$ cat src/rtl/rx_sync_ctrl.sv
// Rx frame sequencer: latches link config, soft-resets the pulse synchronizer, supervises lock,
// then walks preamble and payload bit counting; one rx_done_o pulse with status per frame.
module rx_sync_ctrl (
  input  logic        clk_i,
  input  logic        rst_n_i,
  input  logic        rx_start_i,
  input  logic        rx_abort_i,
  input  logic [8:0]  cfg_rate_i,
  input  logic        cfg_decode_i,
  input  logic [2:0]  cfg_lock_num_i,
  input  logic        cfg_lock_double_i,
  input  logic [5:0]  cfg_boot_bits_i,
  input  logic [11:0] cfg_bit_len_i,
  input  logic [15:0] cfg_lock_timeout_i,
  input  logic        pulse_sync_i,
  input  logic        err_lost_sync_i,
  input  logic        bit_valid_i,
  output logic        dec_rst_n_o,
  output logic [8:0]  set_rate_o,
  output logic        set_decode_o,
  output logic [2:0]  set_lock_num_o,
  output logic        set_lock_double_o,
  output logic        boot_sync_o,
  output logic        form_sync_o,
  output logic        rx_busy_o,
  output logic        rx_done_o,
  output logic [1:0]  rx_status_o,
  output logic [11:0] bit_cnt_o
);

  typedef enum logic [2:0] {
    S_IDLE,
    S_DRST,
    S_LOCK,
    S_PRE,
    S_DATA,
    S_DONE
  } state_e;

  localparam logic [1:0] ST_OK      = 2'd0;
  localparam logic [1:0] ST_TIMEOUT = 2'd1;
  localparam logic [1:0] ST_LOST    = 2'd2;
  localparam logic [1:0] ST_ABORT   = 2'd3;

  state_e      state_q, state_d;
  logic [8:0]  rate_q, rate_d;
  logic        decode_q, decode_d;
  logic [2:0]  lock_num_q, lock_num_d;
  logic        lock_double_q, lock_double_d;
  logic [5:0]  boot_lim_q, boot_lim_d;
  logic [11:0] bit_len_q, bit_len_d;
  logic [15:0] tmo_lim_q, tmo_lim_d;
  logic [15:0] tmo_cnt_q, tmo_cnt_d;
  logic [5:0]  boot_cnt_q, boot_cnt_d;
  logic [11:0] bit_cnt_q, bit_cnt_d;
  logic        drst_cnt_q, drst_cnt_d;
  logic [1:0]  status_q, status_d;

  logic        dec_rst_n_q;
  logic        boot_sync_q;
  logic        form_sync_q;
  logic        busy_q;
  logic        done_q;

  logic [5:0]  boot_inc;
  logic [11:0] bit_inc;

  assign boot_inc = boot_cnt_q + 6'd1;
  assign bit_inc  = bit_cnt_q + 12'd1;

  always_comb begin
    state_d       = state_q;
    rate_d        = rate_q;
    decode_d      = decode_q;
    lock_num_d    = lock_num_q;
    lock_double_d = lock_double_q;
    boot_lim_d    = boot_lim_q;
    bit_len_d     = bit_len_q;
    tmo_lim_d     = tmo_lim_q;
    tmo_cnt_d     = tmo_cnt_q;
    boot_cnt_d    = boot_cnt_q;
    bit_cnt_d     = bit_cnt_q;
    drst_cnt_d    = drst_cnt_q;
    status_d      = status_q;

    case (state_q)
      S_IDLE: begin
        if (rx_start_i) begin
          rate_d        = cfg_rate_i;
          decode_d      = cfg_decode_i;
          lock_num_d    = cfg_lock_num_i;
          lock_double_d = cfg_lock_double_i;
          boot_lim_d    = cfg_boot_bits_i;
          bit_len_d     = cfg_bit_len_i;
          tmo_lim_d     = cfg_lock_timeout_i;
          tmo_cnt_d     = '0;
          boot_cnt_d    = '0;
          bit_cnt_d     = '0;
          drst_cnt_d    = 1'b0;
          state_d       = S_DRST;
        end
      end

      S_DRST: begin
        if (rx_abort_i) begin
          status_d = ST_ABORT;
          state_d  = S_DONE;
        end else if (drst_cnt_q) begin
          state_d = S_LOCK;
        end else begin
          drst_cnt_d = 1'b1;
        end
      end

      S_LOCK: begin
        if (tmo_cnt_q != 16'hFFFF) tmo_cnt_d = tmo_cnt_q + 16'd1;
        // Lost-sync is meaningless before lock, so only abort and timeout can end the frame here.
        if (rx_abort_i) begin
          status_d = ST_ABORT;
          state_d  = S_DONE;
        end else if ((tmo_lim_q != 16'd0) && (tmo_cnt_q == tmo_lim_q)) begin
          status_d = ST_TIMEOUT;
          state_d  = S_DONE;
        end else if (pulse_sync_i) begin
          state_d = S_PRE;
        end
      end

      S_PRE: begin
        if (bit_valid_i && (boot_cnt_q != boot_lim_q)) boot_cnt_d = boot_inc;
        if (rx_abort_i) begin
          status_d = ST_ABORT;
          state_d  = S_DONE;
        end else if (err_lost_sync_i) begin
          status_d = ST_LOST;
          state_d  = S_DONE;
        end else if (boot_lim_q == 6'd0) begin
          state_d = S_DATA;
        end else if (bit_valid_i && (boot_inc == boot_lim_q)) begin
          state_d = S_DATA;
        end
      end

      S_DATA: begin
        // A bit arriving with lost-sync is still counted; status reflects the error.
        if (bit_valid_i && (bit_cnt_q != bit_len_q)) bit_cnt_d = bit_inc;
        if (rx_abort_i) begin
          status_d = ST_ABORT;
          state_d  = S_DONE;
        end else if (err_lost_sync_i) begin
          status_d = ST_LOST;
          state_d  = S_DONE;
        end else if (bit_len_q == 12'd0) begin
          status_d = ST_OK;
          state_d  = S_DONE;
        end else if (bit_valid_i && (bit_inc == bit_len_q)) begin
          status_d = ST_OK;
          state_d  = S_DONE;
        end
      end

      S_DONE: begin
        state_d = S_IDLE;
      end

      default: begin
        state_d = S_IDLE;
      end
    endcase
  end

  // Outputs are decoded from the next state so they line up with the state register.
  always_ff @(posedge clk_i or negedge rst_n_i) begin
    if (!rst_n_i) begin
      state_q       <= S_IDLE;
      rate_q        <= '0;
      decode_q      <= 1'b0;
      lock_num_q    <= '0;
      lock_double_q <= 1'b0;
      boot_lim_q    <= '0;
      bit_len_q     <= '0;
      tmo_lim_q     <= '0;
      tmo_cnt_q     <= '0;
      boot_cnt_q    <= '0;
      bit_cnt_q     <= '0;
      drst_cnt_q    <= 1'b0;
      status_q      <= ST_OK;
      dec_rst_n_q   <= 1'b1;
      boot_sync_q   <= 1'b0;
      form_sync_q   <= 1'b0;
      busy_q        <= 1'b0;
      done_q        <= 1'b0;
    end else begin
      state_q       <= state_d;
      rate_q        <= rate_d;
      decode_q      <= decode_d;
      lock_num_q    <= lock_num_d;
      lock_double_q <= lock_double_d;
      boot_lim_q    <= boot_lim_d;
      bit_len_q     <= bit_len_d;
      tmo_lim_q     <= tmo_lim_d;
      tmo_cnt_q     <= tmo_cnt_d;
      boot_cnt_q    <= boot_cnt_d;
      bit_cnt_q     <= bit_cnt_d;
      drst_cnt_q    <= drst_cnt_d;
      status_q      <= status_d;
      dec_rst_n_q   <= (state_d != S_DRST);
      boot_sync_q   <= (state_d == S_LOCK) || (state_d == S_PRE);
      form_sync_q   <= (state_d == S_DATA);
      busy_q        <= (state_d != S_IDLE);
      done_q        <= (state_d == S_DONE);
    end
  end

  assign dec_rst_n_o       = dec_rst_n_q;
  assign set_rate_o        = rate_q;
  assign set_decode_o      = decode_q;
  assign set_lock_num_o    = lock_num_q;
  assign set_lock_double_o = lock_double_q;
  assign boot_sync_o       = boot_sync_q;
  assign form_sync_o       = form_sync_q;
  assign rx_busy_o         = busy_q;
  assign rx_done_o         = done_q;
  assign rx_status_o       = status_q;
  assign bit_cnt_o         = bit_cnt_q;

endmodule

$ cat config.mk
export PLATFORM = ihp-sg13g2
export DESIGN_NAME = rx_sync_ctrl
export DESIGN_NICKNAME = d
export VERILOG_FILES = /design/src/rtl/rx_sync_ctrl.sv
export SDC_FILE = /design/constraint.sdc
export NUM_CORES = 1
export LEC_CHECK = 0
export BUFFER_PORTS_ARGS = -buffer_cell sg13g2_buf_4
export CORE_MARGIN = 17
export CORE_UTILIZATION = 50
export DETAILED_ROUTE_END_ITERATION = 7
export GPL_TIMING_DRIVEN = 1
export MAX_ROUTING_LAYER = Metal4
export PLACE_DENSITY = 0.73
export SYNTH_ARGS = -nofsm -noshare
export SYNTH_HDL_FRONTEND = slang
export SYNTH_SLANG_ARGS = --single-unit
$ cat constraint.sdc
create_clock -name clk_i -period 1.39 [get_ports clk_i]
set_input_delay 0.139 -clock clk_i [delete_from_list [all_inputs] [get_ports clk_i]]
set_output_delay 0.139 -clock clk_i [all_outputs]
set_load 0.005 [all_outputs]
==> out/results.txt, run 1 <==
Run status -> finished, violations left
Failing checks -> max-fanout violations, negative setup slack
I/O pin total -> 88
Layout Nets -> 830
Most used DFF post-synth -> dfrbpq_1
Overall Global Routing Usage -> 12.9%
Worst endpoint data arrival time -> 1.77 ns
Post-route ant nets -> 0
Initial antenna violation count -> 0
Post-route cell area -> 12,700 µm²
CTS Buf Count -> 17
Detailed placement HPWL -> 14,800 µm
DRC -> 0
Syn Nets -> 577
Min-Delay Path Class -> input port to flip-flop
Mean Syn Cell Area -> 17.7 µm²
Share of layout cells above drive strength 1 -> 21.7%
Setup TNS -> -1.03 ns
Tap cells -> 0
CTS Sinks -> 92
TritonCTS clock tree -> built
#FFs+latches synth -> 92
Slew Viols, Final -> 0
# setup viols final -> 19
Netlist cell types -> 32
CP endpoint kind -> flip-flop
Max-fanout violation count -> 1
Pwr Total -> 10,600 µW
Synth top area share -> 48.7%
Pin count of the biggest net entering global routing -> 17
Worst-Skew Late Latency -> 0.34 ns
Core area -> 17,900 µm²
Worst setup startpoint -> bit_cnt_o[0]
Post-Syn Area -> 9250 µm²
Hold Worst Slack -> 0.104 ns
Worst VDD drop -> 11.6 mV
Die Y -> 170 µm
Startpoint Class -> flip-flop
Vias per cell -> 5.76
F_max -> 642 MHz
Final hold violation count -> 0
# diodes -> 0
YS warnings -> 1
Total grt overflow -> 0
Worst slew pin tran -> 0.254 ns
Via count -> 4,538
Wirelength per Cell -> 25.0 µm
Syn Inst Count -> 522
Reg2reg path depth -> 8
Final worst path period need -> 1.56 ns
Buffers on Ports -> 87
Crit-path max FO -> 3
Gp weighted congestion -> 0.592
Die Area -> 28,900 µm²
Initial drt markers -> 265
RSZ-0062 raised after global routing -> yes
Final clock skew -> 0.00775 ns
First-pass iteration count of the detailed router -> 4
Period utilization -> 112%
First-pass GRT wire length -> 31,100 µm
Critical Path RT -> 1.61 ns
Kind of critical path -> flip-flop to flip-flop
Clock Tree Root -> buf_4
Worst setup margin -> -0.167 ns
Clock Path Buffers -> 2
Initial Utilization -> 51.7%
Synth area leader -> dfrbpq_1
Ranking of synthesized cells by area -> dfrbpq_1 49%, mux2_1 10%, xnor2_1 5.3%, xor2_1 3.5%, nor2_1 3.1%
Worst-path clk slew -> 0.04 ns
Post-DP Area -> 11,100 µm²
RR Startpoint -> bit_cnt_o[0]
Number of global-route vias before repair -> 4,741
Die width -> 170 µm
Crit Reg-Reg Endpoint -> rx_status_o[0]
End point of the critical path -> rx_status_o[0]
Power density cells -> 832 nW/µm²
P_leak -> 0.432 µW
H-tree Lvls -> 4
Max transition margin -> 89.9%
Max Cap Violations -> 0
Row count -> 35
Final wirelength -> 19,700 µm
R2r setup slk -> -0.17 ns
Area grow syn2layout -> 37.4%
Part of the Yosys area used for sequential elements -> 48.7%
[synthesized netlist by cell type, types with 9 or more instances]
library cell,n
nand4_1,17
inv_1,20
nand2_1,35
xnor2_1,34
nand3_1,26
a21oi_1,14
nor2b_1,11
mux2_1,53
nor3_1,9
nor2_1,40
dfrbpq_1,92
buf_2,10
buf_1,23
and2_1,14
nand2b_1,9
o21ai_1,29
xor2_1,22
nor4_1,13
[cell type report]
cell class,instances,area [µm²]
Clock buffer,28,472
Fill cell,803,5200
Clock inverter,4,21.8
Timing Repair Buffer,273,3220
Multi-Input combinational cell,371,4360
Sequential cell,92,4530
Inverter,20,111
[registers in the layout (all words and copies together) (netlist names)]
signal / count
bit_cnt_o: 12
bit_len_q: 12
boot_cnt_q: 6
boot_lim_q: 6
dec_rst_n_o: 1
drst_cnt_q: 1
form_sync_o: 1
rx_busy_o: 1
rx_done_o: 1
rx_status_o: 2
set_decode_o: 1
set_lock_double_o: 1
set_lock_num_o: 3
set_rate_o: 9
state_q: 3
tmo_cnt_q: 16
tmo_lim_q: 16
[where the power goes]
| group | total, µW | internal (µW) | switching (µW) |
|---|---|---|---|
| Sequential | 5380 | 4850 | 528 |
| Combinational | 3520 | 2000 | 1520 |
| Clock | 1680 | 966 | 715 |
[worst max-delay path, stage by stage, from the launching register on]
cell      delay, ns
dfrbpq_2       0.21
buf_8          0.08
nand4_1        0.22
mux2_1         0.19
a221oi_1       0.09
a221oi_1       0.11
nand3b_1       0.14
a22oi_1        0.18
mux2_1         0.21
[what timing repair did]
action                                  in CTS  in global routing
gates cloned                                 0                  0
endpoints found under the hold margin       48                  3
hold buffers                                46                  3
endpoints found under the setup margin      27                 57
gates resized for setup                     17                 30
pin swaps                                   11                 20
setup buffers                                9                  7
[cell families (layout without fill, tap and decap cells)]
kind of cell | count (synthesis) | in the layout | share of synthesized area (%)
simple gates | 202 | 202 | 20.1
xor+xnor | 56 | 56 | 8.78
flops | 92 | 92 | 48.7
compound gates | 59 | 59 | 6.37
mux | 54 | 54 | 10.8
buf+inv | 59 | 325 | 5.20
[worst min-delay path by stage]
| stage | start | end | cells after the start |
|---|---|---|---|
| 5_1_grt | rx_start_i | drst_cnt_q | 4 |
| 3_5_place_dp | cfg_bit_len_i[9] | bit_len_q[9] | 3 |
| 2_1_floorplan | cfg_bit_len_i[9] | bit_len_q[9] | 2 |
| 4_1_cts | cfg_bit_len_i[1] | bit_len_q[1] | 2 |
| 6_report | rx_start_i | drst_cnt_q | 4 |
| 3_3_place_gp | cfg_bit_len_i[9] | bit_len_q[9] | 3 |
[metal layers]
layer | up-vias | routed length, µm | GRT usage, % | part of all wire, %
Metal2 | 2053 | 10600 | 24.1 | 54
Metal1 | 2394 | - | - | -
Metal5 | - | 0 | - | 0
Metal3 | 91 | 8560 | 14.4 | 44
Metal4 | 0 | 547 | 0 | 2.8
[placed cells by master, fill, tap and decap left out, types with 2 or more instances in the layout]
cell type      instances
nor2_2                 3
buf_4                 94
nand2_2                8
inv_1                 23
a21oi_1               14
nor4_1                10
or2_1                  5
a21o_1                 3
and2_1                13
mux2_1                53
nor4_2                 5
nand2_1               27
or4_1                  2
nor3_2                 2
nor2b_1               10
a221oi_1               5
and3_1                 4
dfrbpq_2              11
dfrbpq_1              81
xnor2_1               34
nor3_1                 7
buf_8                 21
dlygate4sd3_1         49
nand4_1               17
nand3_1               26
xor2_1                22
buf_1                116
and4_1                 4
buf_2                 21
nand2b_1               9
o21ai_1               29
nand3b_1               8
a22oi_1                7
nor2_1                38
[stage by stage]
| stage | utilization [%] | setup WS [ns] | instances |
|---|---|---|---|
| floorplan | - | -0.0354 | 522 |
| global placement | 62.1 | -0.0411 | 693 |
| detailed placement | 62.1 | -0.150 | 693 |
| CTS | 69.7 | -0.105 | 779 |
| global route | 71.0 | -0.262 | 788 |
| finish | 71.0 | -0.167 | 788 |
(Power assumes the default switching activity.)
==> run 2, diff against run 1 <==
--- a/config.mk
+++ b/config.mk
@@ -10,7 +10,6 @@
 export CORE_UTILIZATION = 50
 export DETAILED_ROUTE_END_ITERATION = 7
 export GPL_TIMING_DRIVEN = 1
-export MAX_ROUTING_LAYER = Metal4
 export PLACE_DENSITY = 0.73
 export SYNTH_ARGS = -nofsm -noshare
 export SYNTH_HDL_FRONTEND = slang
==> out/results.txt, run 2 (synthesis results as in run 1) <==
Period utilization -> 112% (+0.29 points)
Sw frac -> 26.1% (about the same)
DRC -> 0 (unchanged)
Psw -> 2760 µW (about the same)
Worst endpoint data arrival time -> 1.78 ns (about the same)
Via count -> 4,543 (+0.11%)
CTS Buf Count -> 17 (unchanged)
Hold Path Stages -> 4 (unchanged)
TritonCTS clock tree -> built
Max transition margin -> 89.4% (-0.50 points)
Final wirelength -> 19,600 µm (-0.13%)
Tap cells -> 0 (unchanged)
Clock Path Buffers -> 2 (unchanged)
Power density cells -> 832 nW/µm² (about the same)
Die width -> 170 µm (unchanged)
Crit-path max FO -> 3 (unchanged)
Reg2reg path depth -> 8 (unchanged)
Post-DP Area -> 11,100 µm² (unchanged)
Worst-Skew Late Latency -> 0.34 ns (about the same)
Startpoint Class -> flip-flop
Initial Utilization -> 51.7% (unchanged)
Dpl ws -> -0.150 ns (unchanged)
Failing checks -> max-fanout violations, negative setup slack
Area grow syn2layout -> 37.3% (about the same)
Initial antenna violation count -> 0 (unchanged)
Setup TNS -> -1.13 ns (-0.103 ns)
Min-Delay Path Class -> input port to flip-flop
Power share of the clock group -> 15.8% (about the same)
Metal2 Routed Length -> 10,600 µm (+0.81%)
CP endpoint kind -> flip-flop
Worst VDD drop -> 11.6 mV (+0.36%)
Hold Startpoint -> rx_start_i
RSZ-0062 raised after global routing -> yes
Biggest regs -> tmo_cnt_q: 16 flops, tmo_lim_q: 16 flops
Worst slew pin tran -> 0.267 ns (+0.0125 ns)
Worst setup startpoint -> bit_cnt_o[0]
Worst setup margin -> -0.171 ns (-0.00409 ns)
Post-route ant nets -> 0 (unchanged)
Die Area -> 28,900 µm² (unchanged)
Final worst path period need -> 1.56 ns (+0.00409 ns)
Vias per cell -> 5.77 (+0.11%)
Metal4 wire len -> 461 µm (-16%)
Initial drt markers -> 256 (-3.4%)
First-pass iteration count of the detailed router -> 4 (unchanged)
P_leak -> 0.432 µW (about the same)
First-pass GRT wire length -> 31,000 µm (-0.25%)
Core area -> 17,900 µm² (unchanged)
Detailed placement HPWL -> 14,800 µm (unchanged)
Clock Tree Root -> buf_4
Gp weighted congestion -> 0.480 (-19%)
F_max -> 641 MHz (-0.26%)
Number of global-route vias before repair -> 4,725 (-0.34%)
Wirelength per Cell -> 24.9 µm (-0.13%)
Kind of critical path -> flip-flop to flip-flop
H-tree Lvls -> 4 (unchanged)
Row count -> 35 (unchanged)
Slew Viols, Final -> 0 (unchanged)
# diodes -> 0 (unchanged)
Max-fanout violation count -> 1 (unchanged)
Worst-path clk slew -> 0.04 ns (about the same)
Internal power -> 7810 µW (about the same)
I/O pin total -> 88 (unchanged)
Layout Nets -> 830 (unchanged)
Max Cap Violations -> 0 (unchanged)
Share of layout cells above drive strength 1 -> 21.6% (-0.13 points)
CTS Sinks -> 92 (unchanged)
Die Y -> 170 µm (unchanged)
Final hold violation count -> 0 (unchanged)
Metal3 Routed Length -> 8540 µm (-0.29%)
Reg power frac -> 50.9% (about the same)
Logic pwr share -> 33.3% (about the same)
Most frequent cells in the layout -> 116 x buf_1, 94 x buf_4, 82 x dfrbpq_1
Post-route cell area -> 12,700 µm² (about the same)
# setup viols final -> 19 (unchanged)
Final clock skew -> 0.00567 ns (-0.00208 ns)
Overall Global Routing Usage -> 9.33% (-3.6 points)
RR Startpoint -> bit_cnt_o[0]
Most common cell after layout, fill and taps aside -> buf_1
Pin count of the biggest net entering global routing -> 17 (unchanged)
Run status -> finished, violations left
Critical Path RT -> 1.61 ns (about the same)
Buffers on Ports -> 87 (unchanged)
Total grt overflow -> 0 (unchanged)
==> run 2: cell types whose count changed in the layout (fill, tap and decap cells not counted) <==
| cell | change |
|---|---|
| dfrbpq_2 | -1 |
| dfrbpq_1 | +1 |
==> run 2: path summary, 6_finish.rpt <==
check                                     to  slack, ns
hold / removal                    drst_cnt_q       0.11
max in group asynchronous       tmo_cnt_q[7]       0.55
setup / recovery              rx_status_o[0]      -0.17
setup reg to reg              rx_status_o[0]      -0.17
hold reg to reg            set_lock_num_o[1]       0.32
min in group asynchronous       tmo_lim_q[4]       0.38
==> run 2: worst max-delay path, cell delays in order, from the launching register on <==
cell and delay (ns):
dfrbpq_2 0.21, buf_8 0.08, nand4_1 0.23, mux2_1 0.20
a221oi_1 0.09, a221oi_1 0.11, nand3b_1 0.14, a22oi_1 0.19
mux2_1 0.21
==> run 2: power by group through the flow <==
stage                     clock (µW)  combinational (µW)  sequential, µW
final                           1680                3520            5380
after global routing            1790                3830            5470
after CTS                       1700                3370            5360
after detailed placement           0                3190            5390
after global placement             0                3090            5370
after floorplan                    0                2100            5200
==> run 2: layer usage <==
layer   vias up  track usage [%]  part of all wire, %
Metal5        -                0                    0
Metal4        0                0                  2.3
Metal3       85             14.4                   43
Metal2     2063             24.0                   54
Metal1     2395                -                    -
==> run 2: timing repair <==
action	4_1_cts	5_1_grt
setup buffers	9	7
resized for setup	17	29
setup endpoints to repair	27	57
hold endpoints to repair	48	3
hold buffers	46	3
pin swaps	11	20
==> run 2: stage by stage <==
step	hold slack (ns)	utilization, %	cells	power [µW]
6_report	0.111	71.0	788	10600
5_1_grt	0.0866	71.0	788	11100
4_1_cts	0.0000614	69.7	779	10400
3_5_place_dp	0.302	62.1	693	8580
3_3_place_gp	0.302	62.1	693	8460
2_1_floorplan	0.235	-	522	7300
==> run 2: area by class of cell <==
type	count	area, µm²
Timing Repair Buffer	273	3220
Clock buffer	28	472
Fill cell	804	5200
Multi-Input combinational cell	371	4360
Sequential cell	92	4530
Inverter	20	111
Clock inverter	4	21.8
==> run 3, diff against run 2 <==
--- a/config.mk
+++ b/config.mk
@@ -11,6 +11,7 @@
 export DETAILED_ROUTE_END_ITERATION = 7
 export GPL_TIMING_DRIVEN = 1
 export PLACE_DENSITY = 0.73
+export SETUP_SLACK_MARGIN = 0.3
 export SYNTH_ARGS = -nofsm -noshare
 export SYNTH_HDL_FRONTEND = slang
 export SYNTH_SLANG_ARGS = --single-unit
==> out/results.txt, run 3 (synthesis results as in run 1) <==
Run status -> finished, violations left
Max-fanout violation count -> 1 (unchanged)
Max transition margin -> 89.8% (+0.42 points)
Reg2reg path depth -> 7 (-1)
TritonCTS clock tree -> built
Clock Path Buffers -> 2 (unchanged)
Detailed placement HPWL -> 14,800 µm (-0.47%)
Worst VDD drop -> 16.6 mV (+43%)
Worst endpoint data arrival time -> 1.73 ns (-0.05 ns)
Die width -> 170 µm (unchanged)
P_leak -> 0.401 µW (-7.2%)
Failing checks -> max-fanout violations, negative setup slack
Period utilization -> 108% (-3.9 points)
Row count -> 35 (unchanged)
Tap cells -> 0 (unchanged)
CTS Sinks -> 92 (unchanged)
Startpoint Class -> flip-flop
Placed cells -> 696 (+0.43%)
Final worst path period need -> 1.51 ns (-0.0549 ns)
CTS Buf Count -> 17 (unchanged)
Vias per cell -> 5.83 (+1.2%)
Pin count of the biggest net entering global routing -> 17 (unchanged)
Multi-input logic area -> 4430 µm² (+1.6%)
Biggest regs -> tmo_cnt_q: 16 flops, tmo_lim_q: 16 flops
Final clock skew -> 0.00482 ns (-0.000846 ns)
Hold Path Stages -> 4 (unchanged)
WP buf/inv -> 1 (unchanged)
Buffers on Ports -> 87 (unchanged)
Power density cells -> 830 nW/µm² (-0.29%)
Internal power -> 8350 µW (+6.9%)
F_max -> 664 MHz (+3.6%)
Core area -> 17,900 µm² (unchanged)
Initial Utilization -> 51.7% (unchanged)
Final Non-Filler Cells -> 829 (+5.2%)
Levels on crit path -> 7 (-1)
FF+latch area -> 4530 µm² (+0.12%)
CP max stage delay -> 0.21 ns (-0.02 ns)
Critical path's top delay family -> multiplexers
# diodes -> 0 (unchanged)
Most frequent cells in the layout -> 135 x buf_1, 94 x buf_4, 79 x dfrbpq_1
Kind of critical path -> flip-flop to flip-flop
Sw frac -> 26.0% (-0.16 points)
Min-Delay Path Class -> input port to flip-flop
Wirelength per Cell -> 25.7 µm (+3.0%)
Share of layout cells above drive strength 1 -> 25.7% (+4.1 points)
I/O pin total -> 88 (unchanged)
Pwr Total -> 11,300 µW (+6.6%)
Final core utilization -> 75.9% (+4.9 points)
Most common cell after layout, fill and taps aside -> buf_1
Final hold violation count -> 0 (unchanged)
Initial drt markers -> 253 (-1.2%)
Final wirelength -> 21,300 µm (+8.3%)
Post-route ant nets -> 0 (unchanged)
Worst slew pin tran -> 0.256 ns (-0.0106 ns)
Die Area -> 28,900 µm² (unchanged)
Power share of the clock group -> 14.7% (-1.1 points)
First-pass iteration count of the detailed router -> 4 (unchanged)
Worst-path clk slew -> 0.04 ns (about the same)
# setup viols final -> 21 (+2)
Worst setup margin -> -0.116 ns (+0.0549 ns)
Critical Path Slowest Stage Cell -> mux2_1
# fillers -> 723 (-10%)
Clock Tree Root -> buf_4
Total grt overflow -> 0 (unchanged)
Post-DP Area -> 11,200 µm² (+1.2%)
Worst-Skew Late Latency -> 0.34 ns (about the same)
Crit-path max FO -> 3 (unchanged)
CP endpoint kind -> flip-flop
RSZ-0062 raised after global routing -> yes
Die Y -> 170 µm (unchanged)
Area grow syn2layout -> 46.9%
DRC -> 0 (unchanged)
Via count -> 4,837 (+6.5%)
Gp weighted congestion -> 0.500 (+4.0%)
Reg power frac -> 48.0% (-2.9 points)
Worst-path cell chain -> buf_2 > xor2_1 > mux2_1 > or4_1 > a221oi_1 > a22oi_1 > mux2_1
Layout Nets -> 873 (+5.2%)
Psw -> 2930 µW (+6.0%)
First-pass GRT wire length -> 32,500 µm (+4.7%)
Initial antenna violation count -> 0 (unchanged)
H-tree Lvls -> 4 (unchanged)
Critical Path RT -> 1.61 ns (about the same)
Slew Viols, Final -> 0 (unchanged)
Overall Global Routing Usage -> 9.81% (+0.47 points)
Number of global-route vias before repair -> 4,954 (+4.8%)
Logic pwr share -> 37.3% (+4.0 points)
Setup TNS -> -0.886 ns (+0.246 ns)
Most used cell, CP -> mux2_1
Post-route cell area -> 13,600 µm² (+6.9%)
Max Cap Violations -> 0 (unchanged)
[run 3: changes by cell type in the layout (fill, tap and decap cells not counted), sizes merged]
cell,delta
dlygate4sd3,-1
buf,+42
[run 3: worst paths after layout]
path | from | endpoint | slack [ns]
max in group asynchronous | rst_n_i | tmo_cnt_q[11] | 0.85
min in group asynchronous | rst_n_i | bit_cnt_o[11] | 0.13
worst max register to register | boot_cnt_q[3] | rx_status_o[1] | -0.12
worst min-delay path | rx_start_i | drst_cnt_q | 0.10
worst min register to register | set_decode_o | set_decode_o | 0.33
worst max-delay path | boot_cnt_q[3] | rx_status_o[1] | -0.12
[run 3: power groups by stage]
stage          Combinational [µW]  Clock [µW]  Sequential (µW)
6_report                     4210        1660             5410
5_1_grt                      4530        1790             5500
4_1_cts                      3630        1680             5390
3_5_place_dp                 3160           0             5430
3_3_place_gp                 3090           0             5400
2_1_floorplan                2230           0             5220
[run 3: per-layer routing]
layer,vias to the layer above,global-route usage [%],routed length (µm)
Metal5,-,0,96
Metal4,4,0.330,1100
Metal3,190,15.1,8600
Metal2,2161,25.0,11500
Metal1,2482,-,-
[run 3: stage by stage]
stage	worst slack (ns)	hold WS [ns]
final	-0.116	0.100
after global routing	-0.235	0.0729
after CTS	-0.117	0.00270
after detailed placement	-0.148	0.312
after global placement	-0.0577	0.301
after floorplan	-0.0341	0.235
[run 3: worst register-to-register path, delay by kind of cell, from the launching register on]
family	cells	stage delay (ns)
and+or+nand+nor	1	0.20
buffers and inverters	1	0.09
muxes	2	0.38
DFF	1	0.19
xor gates and xnor gates	1	0.15
AOI/OAI and AO/OA	2	0.38
[run 3: final cells by class]
cell class | instances | share of cell area, %
timing repair buffer | 316 | 29.7
sequential | 92 | 33.3
multi-input combinational | 371 | 32.6
inverter | 20 | 0.841
clock inverter | 4 | 0.160
clock buffer | 26 | 3.36
[run 3: repair_timing]
action	in CTS	in global routing
hold endpoints to repair	47	1
pin swaps	29	23
hold buffers	47	1
setup buffers	33	22
setup endpoints to repair	91	92
gates resized for setup	52	40
